$ cat config.mk
export PLATFORM = asap7
export DESIGN_NAME = seq_alu
export DESIGN_NICKNAME = d
export VERILOG_FILES = /design/src/rtl/alu_pkg.sv /design/src/rtl/seq_alu_if.sv /design/src/rtl/seq_alu_muldiv_core.sv /design/src/rtl/seq_alu.sv
export SDC_FILE = /design/constraint.sdc
export NUM_CORES = 1
export LEC_CHECK = 0
export BUFFER_PORTS_ARGS = -buffer_cell BUFx4_ASAP7_75t_R
export CAP_MARGIN = 20
export CORE_MARGIN = 3
export CORE_UTILIZATION = 48
export CORNER = BC
export CTS_CLUSTER_DIAMETER = 5
export DETAILED_ROUTE_END_ITERATION = 16
export PLACE_DENSITY = 0.67
export SYNTH_ARGS = -nofsm -noshare
export SYNTH_HDL_FRONTEND = slang
export SYNTH_SLANG_ARGS = --single-unit
$ cat constraint.sdc
# times in ps, capacitances in fF
create_clock -name clk -period 640 [get_ports clk]
set_clock_uncertainty 20 [all_clocks]
set_input_delay 64 -clock clk [delete_from_list [all_inputs] [get_ports clk]]
set_output_delay 64 -clock clk [all_outputs]
set_load 1 [all_outputs]
$ cat src/rtl/alu_pkg.sv
// rtl/alu_pkg.sv - shared op/state encodings and op classification for seq_alu
package alu_pkg;

  typedef enum logic [2:0] {
    ALU_ADD  = 3'b000,
    ALU_SUB  = 3'b001,
    ALU_MUL  = 3'b010,
    ALU_MULH = 3'b011,
    ALU_DIV  = 3'b100,
    ALU_MOD  = 3'b101
  } alu_op_e;

  typedef enum logic [1:0] {
    S_IDLE,
    S_CALC,
    S_FIX,
    S_DONE
  } state_e;

  function automatic logic is_iterative(alu_op_e op);
    return (op == ALU_MUL) || (op == ALU_MULH) || (op == ALU_DIV) || (op == ALU_MOD);
  endfunction

endpackage

$ cat src/rtl/seq_alu_if.sv
// rtl/seq_alu_if.sv - link between the ALU control path and the shift-add/restoring core
interface seq_alu_if #(
  parameter int DATA_WIDTH = 16
);
  logic                  start;
  logic                  is_div;
  logic [DATA_WIDTH-1:0] op_a;
  logic [DATA_WIDTH-1:0] op_b;
  logic                  last;
  logic [DATA_WIDTH-1:0] res_hi;
  logic [DATA_WIDTH-1:0] res_lo;

  modport master (output start, is_div, op_a, op_b, input last, res_hi, res_lo);
  modport slave  (input start, is_div, op_a, op_b, output last, res_hi, res_lo);
endinterface

$ cat src/rtl/seq_alu_muldiv_core.sv
// rtl/seq_alu_muldiv_core.sv - unsigned shift-add multiply / restoring divide, one bit per clock
module seq_alu_muldiv_core #(
  parameter int DATA_WIDTH = 16
) (
  input  logic     clk,
  input  logic     rst_n,
  seq_alu_if.slave core_if
);
  localparam int W     = DATA_WIDTH;
  localparam int CNT_W = $clog2(DATA_WIDTH + 1);

  logic [2*W-1:0]   r_acc;
  logic [W-1:0]     r_opnd;
  logic [CNT_W-1:0] r_cnt;
  logic             r_busy;
  logic             r_is_div;

  logic [2*W-1:0] w_acc_cur;
  logic [2*W-1:0] w_acc_next;
  logic [W-1:0]   w_opnd_cur;
  logic           w_div_cur;
  logic [W:0]     w_x;
  logic [W:0]     w_y;
  logic           w_cin;
  logic [W+1:0]   w_sum;

  // The first iteration is folded into the load edge, so W steps finish on the (W-1)th busy edge.
  assign w_acc_cur  = core_if.start ? {{W{1'b0}}, core_if.op_a} : r_acc;
  assign w_opnd_cur = core_if.start ? core_if.op_b : r_opnd;
  assign w_div_cur  = core_if.start ? core_if.is_div : r_is_div;

  always_comb begin
    w_x   = {1'b0, w_acc_cur[2*W-1:W]};
    w_y   = {1'b0, w_opnd_cur};
    w_cin = 1'b0;
    if (w_div_cur) begin
      w_x   = w_acc_cur[2*W-1:W-1];
      w_y   = ~{1'b0, w_opnd_cur};
      w_cin = 1'b1;
    end
  end

  assign w_sum = {1'b0, w_x} + {1'b0, w_y} + {{(W+1){1'b0}}, w_cin};

  // Divide: w_sum[W+1] is the no-borrow bit of (shifted remainder - divisor).
  always_comb begin
    if (w_div_cur) begin
      w_acc_next = w_sum[W+1] ? {w_sum[W-1:0], w_acc_cur[W-2:0], 1'b1}
                              : {w_acc_cur[2*W-2:0], 1'b0};
    end else begin
      w_acc_next = w_acc_cur[0] ? {w_sum[W:0], w_acc_cur[W-1:1]}
                                : {1'b0, w_acc_cur[2*W-1:1]};
    end
  end

  always_ff @(posedge clk or negedge rst_n) begin
    if (!rst_n) begin
      r_acc    <= '0;
      r_opnd   <= '0;
      r_cnt    <= '0;
      r_busy   <= 1'b0;
      r_is_div <= 1'b0;
    end else if (core_if.start) begin
      r_acc    <= w_acc_next;
      r_opnd   <= core_if.op_b;
      r_is_div <= core_if.is_div;
      r_cnt    <= CNT_W'(W - 1);
      r_busy   <= 1'b1;
    end else if (r_busy) begin
      r_acc <= w_acc_next;
      r_cnt <= r_cnt - 1'b1;
      if (r_cnt == CNT_W'(1)) r_busy <= 1'b0;
    end
  end

  assign core_if.last   = r_busy && (r_cnt == CNT_W'(1));
  assign core_if.res_hi = r_acc[2*W-1:W];
  assign core_if.res_lo = r_acc[W-1:0];

endmodule

$ cat src/rtl/seq_alu.sv
// rtl/seq_alu.sv - multi-cycle integer ALU: handshake FSM, ADD/SUB, sign fix-up and flags
module seq_alu
  import alu_pkg::*;
#(
  parameter int DATA_WIDTH = 16
) (
  input  logic                  clk,
  input  logic                  rst_n,
  input  logic [DATA_WIDTH-1:0] i_alu_input_a,
  input  logic [DATA_WIDTH-1:0] i_alu_input_b,
  input  logic [2:0]            i_alu_input_op,
  input  logic                  i_alu_input_signed,
  input  logic                  i_alu_input_valid,
  output logic                  o_alu_input_ready,
  output logic [DATA_WIDTH-1:0] o_alu_result,
  output logic                  o_alu_error,
  output logic                  o_alu_overflow,
  output logic                  o_alu_result_valid,
  input  logic                  i_alu_result_ready
);
  localparam int W = DATA_WIDTH;

  state_e       r_state, w_next;
  alu_op_e      r_op;
  logic         r_signed, r_neg_a, r_neg_b;
  logic [W-1:0] r_result;
  logic         r_error, r_overflow, r_valid;

  alu_op_e        w_op;
  logic           w_neg_a, w_neg_b, w_err, w_iter, w_is_sub;
  logic [W-1:0]   w_abs_a, w_abs_b, w_as_res;
  logic [W:0]     w_add, w_sub;
  logic           w_as_ovf;
  logic           w_res_neg;
  logic [2*W-1:0] w_prod;
  logic [W-1:0]   w_quot, w_rem, w_fix_res;
  logic           w_fix_ovf;

  seq_alu_if #(.DATA_WIDTH(W)) u_core_if ();
  seq_alu_muldiv_core #(.DATA_WIDTH(W)) u_core (.clk(clk), .rst_n(rst_n), .core_if(u_core_if));

  assign w_op     = alu_op_e'(i_alu_input_op);
  assign w_err    = (i_alu_input_op[2:1] == 2'b11) ||
                    (((w_op == ALU_DIV) || (w_op == ALU_MOD)) && (i_alu_input_b == '0));
  assign w_iter   = is_iterative(w_op);
  assign w_is_sub = (w_op == ALU_SUB);
  assign w_neg_a  = i_alu_input_signed & i_alu_input_a[W-1];
  assign w_neg_b  = i_alu_input_signed & i_alu_input_b[W-1];
  assign w_abs_a  = w_neg_a ? -i_alu_input_a : i_alu_input_a;
  assign w_abs_b  = w_neg_b ? -i_alu_input_b : i_alu_input_b;

  assign w_add    = {1'b0, i_alu_input_a} + {1'b0, i_alu_input_b};
  assign w_sub    = {1'b0, i_alu_input_a} - {1'b0, i_alu_input_b};
  assign w_as_res = w_is_sub ? w_sub[W-1:0] : w_add[W-1:0];

  always_comb begin
    w_as_ovf = w_is_sub ? w_sub[W] : w_add[W];
    if (i_alu_input_signed) begin
      w_as_ovf = ((i_alu_input_a[W-1] ^ i_alu_input_b[W-1]) == w_is_sub) &&
                 (w_as_res[W-1] != i_alu_input_a[W-1]);
    end
  end

  assign u_core_if.start  = (r_state == S_IDLE) && i_alu_input_valid && w_iter && !w_err;
  assign u_core_if.is_div = (w_op == ALU_DIV) || (w_op == ALU_MOD);
  assign u_core_if.op_a   = w_abs_a;
  assign u_core_if.op_b   = w_abs_b;

  // Core works on magnitudes; signs are re-applied here. Unsigned ops have both neg flags clear.
  assign w_res_neg = r_neg_a ^ r_neg_b;
  assign w_prod    = w_res_neg ? -{u_core_if.res_hi, u_core_if.res_lo}
                               : {u_core_if.res_hi, u_core_if.res_lo};
  assign w_quot    = w_res_neg ? -u_core_if.res_lo : u_core_if.res_lo;
  assign w_rem     = r_neg_a ? -u_core_if.res_hi : u_core_if.res_hi;

  always_comb begin
    w_fix_res = '0;
    w_fix_ovf = 1'b0;
    case (r_op)
      ALU_MUL: begin
        w_fix_res = w_prod[W-1:0];
        w_fix_ovf = r_signed ? (w_prod[2*W-1:W] != {W{w_prod[W-1]}}) : (w_prod[2*W-1:W] != '0);
      end
      ALU_MULH: w_fix_res = w_prod[2*W-1:W];
      ALU_DIV: begin
        w_fix_res = w_quot;
        w_fix_ovf = r_signed && !w_res_neg && u_core_if.res_lo[W-1];
      end
      ALU_MOD: w_fix_res = w_rem;
      default: ;
    endcase
  end

  always_comb begin
    w_next = r_state;
    case (r_state)
      S_IDLE: if (i_alu_input_valid) w_next = (w_iter && !w_err) ? S_CALC : S_DONE;
      S_CALC: if (u_core_if.last) w_next = S_FIX;
      S_FIX:  w_next = S_DONE;
      S_DONE: if (i_alu_result_ready) w_next = S_IDLE;
      default: w_next = S_IDLE;
    endcase
  end

  always_ff @(posedge clk or negedge rst_n) begin
    if (!rst_n) r_state <= S_IDLE;
    else        r_state <= w_next;
  end

  always_ff @(posedge clk or negedge rst_n) begin
    if (!rst_n) begin
      r_op       <= ALU_ADD;
      r_signed   <= 1'b0;
      r_neg_a    <= 1'b0;
      r_neg_b    <= 1'b0;
      r_result   <= '0;
      r_error    <= 1'b0;
      r_overflow <= 1'b0;
      r_valid    <= 1'b0;
    end else begin
      case (r_state)
        S_IDLE: if (i_alu_input_valid) begin
          r_op       <= w_op;
          r_signed   <= i_alu_input_signed;
          r_neg_a    <= w_neg_a;
          r_neg_b    <= w_neg_b;
          r_error    <= w_err;
          r_result   <= (w_err || w_iter) ? '0 : w_as_res;
          r_overflow <= !w_err && !w_iter && w_as_ovf;
          r_valid    <= w_err || !w_iter;
        end
        S_FIX: begin
          r_result   <= w_fix_res;
          r_overflow <= w_fix_ovf;
          r_valid    <= 1'b1;
        end
        S_DONE: if (i_alu_result_ready) r_valid <= 1'b0;
        default: ;
      endcase
    end
  end

  assign o_alu_input_ready  = (r_state == S_IDLE);
  assign o_alu_result       = r_result;
  assign o_alu_error        = r_error;
  assign o_alu_overflow     = r_overflow;
  assign o_alu_result_valid = r_valid;

endmodule

* Yosys cells after proc, flatten, opt, wreduce, memory -nomap -nowiden
Index checks and enable logic that the tools add are counted.
** Storage, ports and cells
- Register bits :: 82
- Word-level logic and storage cells :: 120
** Cells by class
- Eq/ne operators :: 20
- Bitwise gates (word level) :: 5
- Muxes and demuxes :: 40
- $add $sub $neg :: 10
- Reductions and logical operators :: 31
** Operators with widths (count)
- $mux W32 :: 7
- $mux W16 :: 8
- $neg A16 Y16 :: 4
- $pmux W16 S4 :: 1
- $mux W17 :: 2
- $neg A32 Y32 :: 1
- $pmux W16 S2 :: 1
- $add A17 B17 Y18 :: 1
- $add A18 B1 Y18 :: 1
- $add A16 B16 Y17 :: 1
- $not A16 Y17 :: 1
- $sub A16 B16 Y17 :: 1
- $logic_not A16 Y1 :: 1
- $ne A16 B16 Y1 :: 1
- $reduce_bool A16 Y1 :: 1
- $eq A3 B2 Y1 const B :: 4
- $eq A3 B3 Y1 const B :: 4
- $logic_and A1 B1 Y1 :: 11
- $mux W1 :: 11
- $mux W5 :: 2
- $mux W2 :: 4
- $pmux W2 S4 :: 1
- $logic_or A1 B1 Y1 :: 7
- $eq A2 B2 Y1 const B :: 3
- 18 further kinds :: 27

* Longest topological paths before layout
Gate-level depths: netlist of the first run.
- Word-level depth :: 15
- Mapped depth :: 22
- Mapped depth without buffers :: 18

* By module
Synthesis of the first run repeated with hierarchy kept, for this count alone.
** Unflattened totals
- Cell total of the unflattened synthesis :: 1292
- Area, all modules :: 159.957 um^2
** By module, submodules not included
- seq_alu :: cells each 679, times used 1, area each 80.496 um^2, seq. area each 10.235 um^2
- seq_alu_muldiv_core :: cells each 613, times used 1, area each 79.461 um^2, seq. area each 20.849 um^2

* Worst setup path before layout of the first run
Ideal clock, no wire load.
- Kind :: in2reg
- From :: input port i_alu_input_b[1]
- To :: register u_core.r_acc[29]
- Stages :: 22
- Data required time :: 605.3 ps
- Arrival :: 578.0 ps
- Setup time :: 14.7 ps
- Slack :: 27.3 ps
- Buffers on the path :: 7
- Path through :: BUFx2 OR5x1 BUFx6f OR3x1 OR5x2 AOI21x1 BUFx2 BUFx3 BUFx2 BUFx2 BUFx2 XNOR2x2 FAx1 INVx1 AND5x1 OA31x2 AO21x1 AO221x1 AO221x1 XOR2x1 AO221x1 OA21x2
** Between the ends
- Cells in the longest elaborated chain, start to end :: 14
- Elaborated cells on any way between the ends :: 22
- Classes of those cells :: 3 x add/sub; 12 x mux; 1 x bitwise; 6 x reduce/logical
** Ends and longest elaborated chain
- start: declaration :: RTL line seq_alu.sv:10 : input logic [DATA_WIDTH-1:0] i_alu_input_b,
- branches (longest 14 deep; another with $add A17 B17 Y18)
- end signal: assignment :: RTL line seq_alu_muldiv_core.sv:64 : r_acc <= w_acc_next;
- end signal: assignment :: RTL line seq_alu_muldiv_core.sv:70 : r_acc <= w_acc_next;
- end: declaration :: RTL line seq_alu_muldiv_core.sv:12 : logic [2*W-1:0] r_acc;
Parallel ways; which one is timed is not known. The select of a mux whose other input is x is not followed.
A chain may end at the register's enable or synchronous reset.

* Worst setup path in the final report of the first run
- From :: input port i_alu_input_b[3]
- To :: register u_core.r_acc[29]
** Between the ends
- Cells in the longest elaborated chain, start to end :: 14
- Elaborated cells on any way between the ends :: 22
- Classes of those cells :: 3 x add/sub; 12 x mux; 1 x bitwise; 6 x reduce/logical
** Ends and longest elaborated chain
- $logic_not A16 Y1 (*) :: RTL line seq_alu.sv:44 : (((w_op == ALU_DIV) || (w_op == ALU_MOD)) && (i_alu_input_b == '0));
- $logic_and A1 B1 Y1 (*) :: RTL line seq_alu.sv:44
- $logic_or A1 B1 Y1 (*) :: RTL line seq_alu.sv:43 : assign w_err = (i_alu_input_op[2:1] == 2'b11) ||
- $logic_not A1 Y1 (*) :: RTL line seq_alu.sv:64 : assign u_core_if.start = (r_state == S_IDLE) && i_alu_input_valid && w_iter && !w_err;
- $logic_and A1 B1 Y1 (*) :: RTL line seq_alu.sv:64
- $mux W16 (*)
- via u_core.w_opnd_cur[1] :: RTL line seq_alu_muldiv_core.sv:20 : logic [W-1:0] w_opnd_cur;
- $not A16 Y17 :: RTL line seq_alu_muldiv_core.sv:38 : w_y = ~{1'b0, w_opnd_cur};
- $mux W17 (*) :: RTL line seq_alu_muldiv_core.sv:36 : if (w_div_cur) begin
- $add A17 B17 Y18 (*) :: RTL line seq_alu_muldiv_core.sv:43 : assign w_sum = {1'b0, w_x} + {1'b0, w_y} + {{(W+1){1'b0}}, w_cin};
- $add A18 B1 Y18 (*) :: RTL line seq_alu_muldiv_core.sv:43
- $mux W32, on equally long branches :: RTL line seq_alu_muldiv_core.sv:51, seq_alu_muldiv_core.sv:48
- $mux W32 (*) :: RTL line seq_alu_muldiv_core.sv:47 : if (w_div_cur) begin
- $mux W32 :: RTL line seq_alu_muldiv_core.sv:69 : end else if (r_busy) begin
- $mux W32 (*) :: RTL line seq_alu_muldiv_core.sv:63 : end else if (core_if.start) begin
The timed path passes the listed nets; every way through them passes the cells marked *. The select of a mux whose other input is x is not followed.

==> metrics, run 1 <==
status finished clean; Die Wd 24.4 um; drt first pass iters 4; RSZ-0062 raised after global routing no; Clk pwr share 0.043; DR WL M3 1.94 mm; GR Util M3 0.154; worst path bufs/invs 3; area delta synth->final 4.31%; main flop type after synthesis DFFASRHQNx1; layout cell share with drive strength beyond 1 0.380; max cap viols 0; setup_tns 0 ps; Reg2Reg Setup Slack 114 ps; Worst Hold Path EP r_op[1]$_DFFE_PN0P_; fmax 1880 MHz; Hold-fix buffers, CTS 0; post-DP HPWL 3.25 mm; syn_area_per_cell 0.119 um2; final hold violations 0; switching share of power 0.446; Vias 13357; M4 wire len 576 um; CP startpoint i_alu_input_b[3]; Switch Pwr 0.00140 W; number of cells upsized or downsized after cts 0; Worst Hold Depth 3; Max Root-Sink Buffers 2; layer with the highest usage M2; Worst R2R Path Depth 14; CTS buffer count 9; H-tree levels 3; Layout Utilization 0.510; die area 595 um2; dpl cells 1533; Sequential Power Share 0.165; synthesized flop and latch total 82; Syn. warnings 1; Cell Int Power 0.00175 W; clock slew at reported path FFs 23 ps; WL final 4.23 mm; CP Capture Type flip-flop; FP Rows 67; Logic pwr share 0.791; synth unique cells 53; Initial Util 0.489; placed inst area 168 um2; # Post-CTS Setup Buffers 0; Req. time, crit path 658 ps; post-synthesis sequential area ratio 0.191; most common cell after layout, fill and taps aside AO21x1; fin crit share 0.833; CTS tree done; largest stage delay on the critical path 64 ps; clk sink count 82; CP Data Arrival Time 551 ps; GP Congestion 0.599; CP cell instances BUFx4 -> OR5x1 -> OR3x1 -> OR5x2 -> BUFx3 -> AND3x1 -> NOR2x1 -> XNOR2x2 -> FAx1 -> INVx1 -> AND5x1 -> OA31x2 -> AO21x1 -> AO221x1 -> AO221x1 -> XOR2x1 -> AO221x1 -> OA21x2; CP delay by family, top simple AND/OR/NAND/NOR gates; crit start category primary input; Setup violations, final 0; Hold Path Class primary input to flip-flop; Diodes inserted 0; port bufs 59; crit path kind primary input to flip-flop; Crit Path Max Fanout 17; vias in the first global route 11285; static leakage 103 nW; max-slew violations 0; most used cell, CP AO221x1; Final #Nets 1455; largest net degree at the start of global routing 83; M2 Use GR 0.199; Skew-Pair Late Insertion Delay 52 ps; Pwr per Cell Area 18600 mW/mm2; reg2reg end u_core.r_acc[31]$_DFFE_PN0P_; M2 WL 1.60 mm; GRT Overall Usage 0.0827; drt first-iter violations 414; Worst Hold Launch i_alu_input_op[1]; Final Critical Period 533 ps; Cell Count, Final, Fillers Out 1549; Syn Inst Count 1367; GR Layer Usage M4 0.0316; Synth Cell Area 162 um2; Slowest cell on crit path OR5x2; asr flop ratio synth 1.00; CORE AREA 332 um2; Slew HR 0.395; commonest cells after routing, fill and taps aside AO21x1 (142), INVx1 (128), XNOR2x2 (101); Vias/cell 8.62; worst r2r src r_state[0]$_DFFE_PN0P_; GR Overflow Total 0; I/O Pins 60; Tot Pwr 0.00315 W; design area 169 um2; Die H 24.4 um; first-pass GRT wire length 6.30 mm; drt drc 0; routed len/inst 2.73 um; CTS Root Cell BUFx4; Routed Antenna Nets 0; VDD IR max 5.60 mV; Least-Margin Pin Slew 194 ps
==> registers in the layout, indices dropped and copies added (netlist names), 2 cells and up <==
signal	count
r_op	3
r_state	2
o_alu_result	16
u_core.r_cnt	5
u_core.r_acc	32
u_core.r_opnd	16
==> synthesized netlist by cell type, types with 2 or more instances <==
cell / n / share of area
OA33x2: 10 / 0.0090
AND2x4: 3 / 0.0027
AOI21x1: 40 / 0.029
BUFx3: 8 / 0.0043
AO22x2: 2 / 0.0018
AND4x1: 17 / 0.011
AND2x2: 93 / 0.050
DFFASRHQNx1: 82 / 0.19
OR2x2: 29 / 0.016
AO211x2: 2 / 0.0029
INVx1: 128 / 0.034
NOR3x1: 4 / 0.0039
AND3x1: 61 / 0.033
AO222x2: 5 / 0.0054
AO21x1: 142 / 0.076
OR3x1: 63 / 0.034
NAND2x1: 64 / 0.034
AO33x2: 6 / 0.0054
AO21x2: 2 / 0.0013
OA211x2: 45 / 0.032
AOI22x1: 6 / 0.0054
OR4x1: 24 / 0.015
OAI22x1: 2 / 0.0018
AOI221x1: 6 / 0.0075
AO32x1: 13 / 0.0093
OA21x2: 88 / 0.055
FAx1: 5 / 0.0063
OA22x2: 8 / 0.0072
BUFx2: 102 / 0.046
OAI21x1: 21 / 0.015
XNOR2x1: 3 / 0.0032
OR5x1: 5 / 0.0036
AO22x1: 10 / 0.0081
AOI211x1: 5 / 0.0054
NAND3x1: 4 / 0.0039
BUFx6f: 5 / 0.0045
AO221x1: 45 / 0.040
XNOR2x2: 101 / 0.10
OA222x2: 3 / 0.0032
OA31x2: 3 / 0.0040
AND5x1: 9 / 0.0065
XOR2x2: 26 / 0.026
NOR2x1: 36 / 0.019
MAJx2: 22 / 0.018
==> power by group through the flow <==
stage          clock network (W)  registers (W)  logic, W
5_1_grt                 0.000145       0.000528   0.00258
3_5_place_dp                   0       0.000522   0.00247
4_1_cts                 0.000138       0.000516   0.00247
6_report                0.000137       0.000521   0.00249
3_3_place_gp                   0       0.000522   0.00246
2_1_floorplan                  0       0.000437   0.00231
==> stage by stage <==
| stage | hold WS (ps) | setup WS (ps) |
|---|---|---|
| 2_1_floorplan | 19.6 | 27.3 |
| 3_3_place_gp | 22.3 | 64.9 |
| 3_5_place_dp | 22.5 | 60.0 |
| 4_1_cts | 14.3 | 115 |
| 5_1_grt | 13.7 | 99.8 |
| 6_report | 15.7 | 107 |
==> layer usage <==
metal	vias up	share of wire
M6	0	0
M3	958	0.46
M2	7438	0.38
M1	4879	-
M5	0	0.027
M4	82	0.14
M7	-	0
==> how the worst max path moves through the flow <==
stage	to	slack (ps)	cells past startpoint
6_report	u_core.r_acc[29]$_DFFE_PN0P_	107	18
5_1_grt	u_core.r_acc[29]$_DFFE_PN0P_	100	18
4_1_cts	u_core.r_acc[29]$_DFFE_PN0P_	115	17
3_5_place_dp	u_core.r_acc[29]$_DFFE_PN0P_	60	17
3_3_place_gp	u_core.r_acc[29]$_DFFE_PN0P_	65	17
2_1_floorplan	u_core.r_acc[29]$_DFFE_PN0P_	27	22
==> area by class of cell <==
| class | count | area, um2 |
|---|---|---|
| Tie cell | 82 | 3.59 |
| Multi-Input combinational cell | 1038 | 116 |
| Clock inverter | 5 | 0.423 |
| Clock buffer | 11 | 1.39 |
| Inverter | 129 | 5.66 |
| Timing Repair Buffer | 68 | 6.98 |
| Sequential cell | 82 | 31.1 |
| Fill cell | 1858 | 163 |
| Tap cell | 134 | 3.91 |
==> cell families after synthesis <==
| logic type | count (synthesis) | synth area share |
|---|---|---|
| other cells | 1 | 0.000269 |
| compound gates | 466 | 0.329 |
| buf+inv | 246 | 0.0917 |
| fa+ha+maj | 27 | 0.0240 |
| flops | 82 | 0.191 |
| xor+xnor | 131 | 0.130 |
| simple gates | 414 | 0.234 |
==> worst register-to-register path: stages, from the launching register on <==
cell and delay, ps:
DFFASRHQNx1 69, AND3x1 57, AND3x1 45, BUFx3 34, AND2x4 24, BUFx3 45
AOI21x1 22, XNOR2x2 28, XNOR2x2 27, OR2x2 16, AO21x2 23, AO21x2 28
NAND2x2 24, AND5x1 34, OA22x2 17
(Power assumes the default switching activity.)
==> run 2, diff against run 1 <==
--- a/config.mk
+++ b/config.mk
@@ -5,6 +5,7 @@
 export SDC_FILE = /design/constraint.sdc
 export NUM_CORES = 1
 export LEC_CHECK = 0
+export ABC_AREA = 1
 export BUFFER_PORTS_ARGS = -buffer_cell BUFx4_ASAP7_75t_R
 export CAP_MARGIN = 20
 export CORE_MARGIN = 3
@@ -12,7 +13,7 @@
 export CORNER = BC
 export CTS_CLUSTER_DIAMETER = 5
 export DETAILED_ROUTE_END_ITERATION = 16
-export PLACE_DENSITY = 0.67
+export PLACE_DENSITY = 0.69
 export SYNTH_ARGS = -nofsm -noshare
 export SYNTH_HDL_FRONTEND = slang
 export SYNTH_SLANG_ARGS = --single-unit
==> constraint.sdc (replaced) <==
# times in ps, capacitances in fF
create_clock -name clk -period 487 [get_ports clk]
set_clock_uncertainty 20 [all_clocks]
set_input_delay 48.7 -clock clk [delete_from_list [all_inputs] [get_ports clk]]
set_output_delay 48.7 -clock clk [all_outputs]
set_load 1 [all_outputs]
==> run 2 against run 1 <==
  * Area after synthesis up 9.2%
  * Count of clock-buffer cells in the layout unchanged
  * Critical path depth up 1
  * Sequential share of layout area down 2.0 points
  * Clock power up 27%
  * Wire length up 7.8%
  * Largest cell class unchanged
  * Critical path type is now flip-flop to flip-flop
  * Global-route usage up 0.17 points
  * The run now ends with negative hold slack unresolved
  * Sequential cell count unchanged
  * First-iteration DRC count down 34%
  * Register-to-register slack worse by 97 ps
  * Setup slack worse by 90 ps
  * Critical endpoint unchanged
==> metrics, run 2 <==
simple-gate share of the synthesized area 0.338; CTS tree done; crit start category flip-flop; most common cell after layout, fill and taps aside NAND2x1; post-synth top area cell DFFASRHQNx1; Die H 25.2 um; max cap viols 0; Least-Margin Pin Slew 215 ps; Req. time, crit path 505 ps; area delta synth->final 7.17%; WL final 4.56 mm; synth unique cells 40; most common cell in the synthesized netlist NAND2x1; GR Overflow Total 0; GRT Overall Usage 0.0844; Skew-Pair Late Insertion Delay 53 ps; Routed Antenna Nets 0; Pwr per Cell Area 25400 mW/mm2; CP startpoint r_state[0]$_DFFE_PN0P_; status finished with violations; Setup WS pre-CTS 17.0 ps; commonest cells after routing, fill and taps aside NAND2x1 (243), NOR2x1 (228), INVx1 (215); Slew HR 0.329; main flop type after synthesis DFFASRHQNx1; CP Capture Type flip-flop; first-pass GRT wire length 6.93 mm; Hold Path Class primary input to async pin; RSZ-0062 raised after global routing no; clk sink count 82; CORE AREA 362 um2; FP Rows 70; Die Wd 25.2 um; drt first-iter violations 272; Initial Util 0.490; setup ws final 16.8 ps; H-tree levels 3; CTS Root Cell BUFx4; port bufs 59; layout cell share with drive strength beyond 1 0.198; routed len/inst 2.42 um; asr flop ratio synth 1.00; die area 637 um2; Vias/cell 7.59; vias in the first global route 12433; Vias 14314; static leakage 108 nW; syn_area_per_cell 0.109 um2; post-synthesis adder-cell area fraction 0.00871; largest net degree at the start of global routing 83; fin crit share 0.966; Crit Path Max Fanout 22; worst r2r src r_state[0]$_DFFE_PN0P_; Final Critical Period 470 ps; post-DP HPWL 3.83 mm; Commonest cells post-synth NAND2x1 (243), NOR2x1 (229), INVx1 (216); Max Root-Sink Buffers 2; Top reg by flops u_core.r_acc; post-synthesis compound-gate area fraction 0.316; Hold Slack -2.28 ps; max-slew violations 0; Setup violations, final 0; CP Data Arrival Time 488 ps; drt drc 0; final hold violations 1; top cells by area, synth DFFASRHQNx1 (18%), NAND2x1 (12%), NOR2x1 (11%); design area 190 um2; Syn Inst Count 1634; Yosys top cell area share 0.175; Reg2Reg Setup Slack 17 ps; Synth Cell Area 178 um2; max reg flops 32; reg2reg end u_core.r_acc[29]$_DFFE_PN0P_; VDD IR max 8.26 mV; post-synthesis sequential area ratio 0.175; Tot Pwr 0.00484 W; clock slew at reported path FFs 22 ps; setup_tns 0 ps; crit path capture u_core.r_acc[29]$_DFFE_PN0P_; failing checks negative hold slack; fmax 2130 MHz; CTS buffer count 9; crit path kind flip-flop to flip-flop; placed inst area 188 um2; Diodes inserted 0; I/O Pins 60; GP Congestion 0.608; Final #Nets 1786; synthesized flop and latch total 82; Syn. warnings 1; Worst R2R Path Depth 19; drt first pass iters 4; largest family of logic cells by synthesized area simple AND/OR/NAND/NOR gates; xor and xnor fraction of the mapped netlist area 0.0732
run 2: cell types whose count changed after synthesis, moves of 22 or more:
cell,before,now
BUFx2,102,55
AOI21x1,40,137
AO221x1,45,9
OR2x2,29,7
OR3x1,63,14
OAI21x1,21,116
INVx1,128,216
AND2x2,93,52
NAND3x1,4,27
XOR2x2,26,73
NOR2x1,36,229
XNOR2x2,101,8
OA211x2,45,5
NAND2x1,64,243
run 2: cell type report:
type                       count  area [um2]
tie                           82        3.59
timing repair buffer          91        9.07
inverter                     218        9.61
fill                        2061         172
clock buffer                  11        1.22
clock inverter                 5       0.933
tap                          140        4.08
multi-input combinational   1257         131
sequential                    82        31.1
run 2: critical path, cell delays in order, from the launching register on:
cell	delay [ps]
DFFASRHQNx1	52
AND2x4	22
NAND2x2	24
NOR2x1	26
BUFx6f	27
AOI21x1	19
NOR2x2	14
BUFx4f	28
XOR2x2	36
NAND2x1	13
NAND2x1	17
NOR2x1	19
NAND2x1	17
NOR2x1	12
OAI21x1	13
NAND3x1	12
BUFx3	25
OAI21x1	13
NOR2x1	12
AOI21x1	9
run 2: cells by family (layout without fill, tap and decap cells):
logic type | count (synthesis) | in the layout
and+or+nand+nor | 651 | 651
AOI/OAI and AO/OA | 516 | 516
buffers and inverters | 294 | 325
DFF | 82 | 82
xor gates and xnor gates | 81 | 81
adders and majority gates | 9 | 9
other | 1 | 82
run 2: report_power, final:
part | leakage, nW | switching (W) | internal (W)
clock network | 1.37 | 0.000105 | 0.0000693
logic | 96.6 | 0.00242 | 0.00162
registers | 9.54 | 0.000164 | 0.000462
total | 108 | 0.00269 | 0.00215
run 2: timing repair:
item,CTS,global route
endpoints found under the hold margin,12,0
setup endpoints to repair,0,17
gates resized for setup,0,5
setup buffers,0,1
hold buffers,1,0
run 2: worst min path at each step:
stage | start | cells after the start | to | slack, ps
2_1_floorplan | rst_n | 0 | o_alu_error$_DFFE_PN0P_ | 12
3_3_place_gp | o_alu_result[6]$_DFFE_PN0P_ | 1 | o_alu_result[6]$_DFFE_PN0P_ | 20
3_5_place_dp | o_alu_result[4]$_DFFE_PN0P_ | 1 | o_alu_result[4]$_DFFE_PN0P_ | 20
4_1_cts | i_alu_input_valid | 3 | r_signed$_DFFE_PN0P_ | 3
5_1_grt | i_alu_input_valid | 3 | r_op[1]$_DFFE_PN0P_ | 3
6_report | rst_n | 2 | o_alu_result[7]$_DFFE_PN0P_ | -2
run 2: stage by stage:
stage          std cells   util
2_1_floorplan       1715      -
3_3_place_gp        1868  0.518
3_5_place_dp        1868  0.518
4_1_cts             1885  0.525
5_1_grt             1886  0.525
6_report            1886  0.525
run 2: routing by layer:
metal / GRT usage / wire (um)
M2: 0.205 / 1720
M3: 0.166 / 2180
M4: 0.0234 / 549
M6: 0 / 2
M5: 0.0140 / 101
M7: 0 / 0
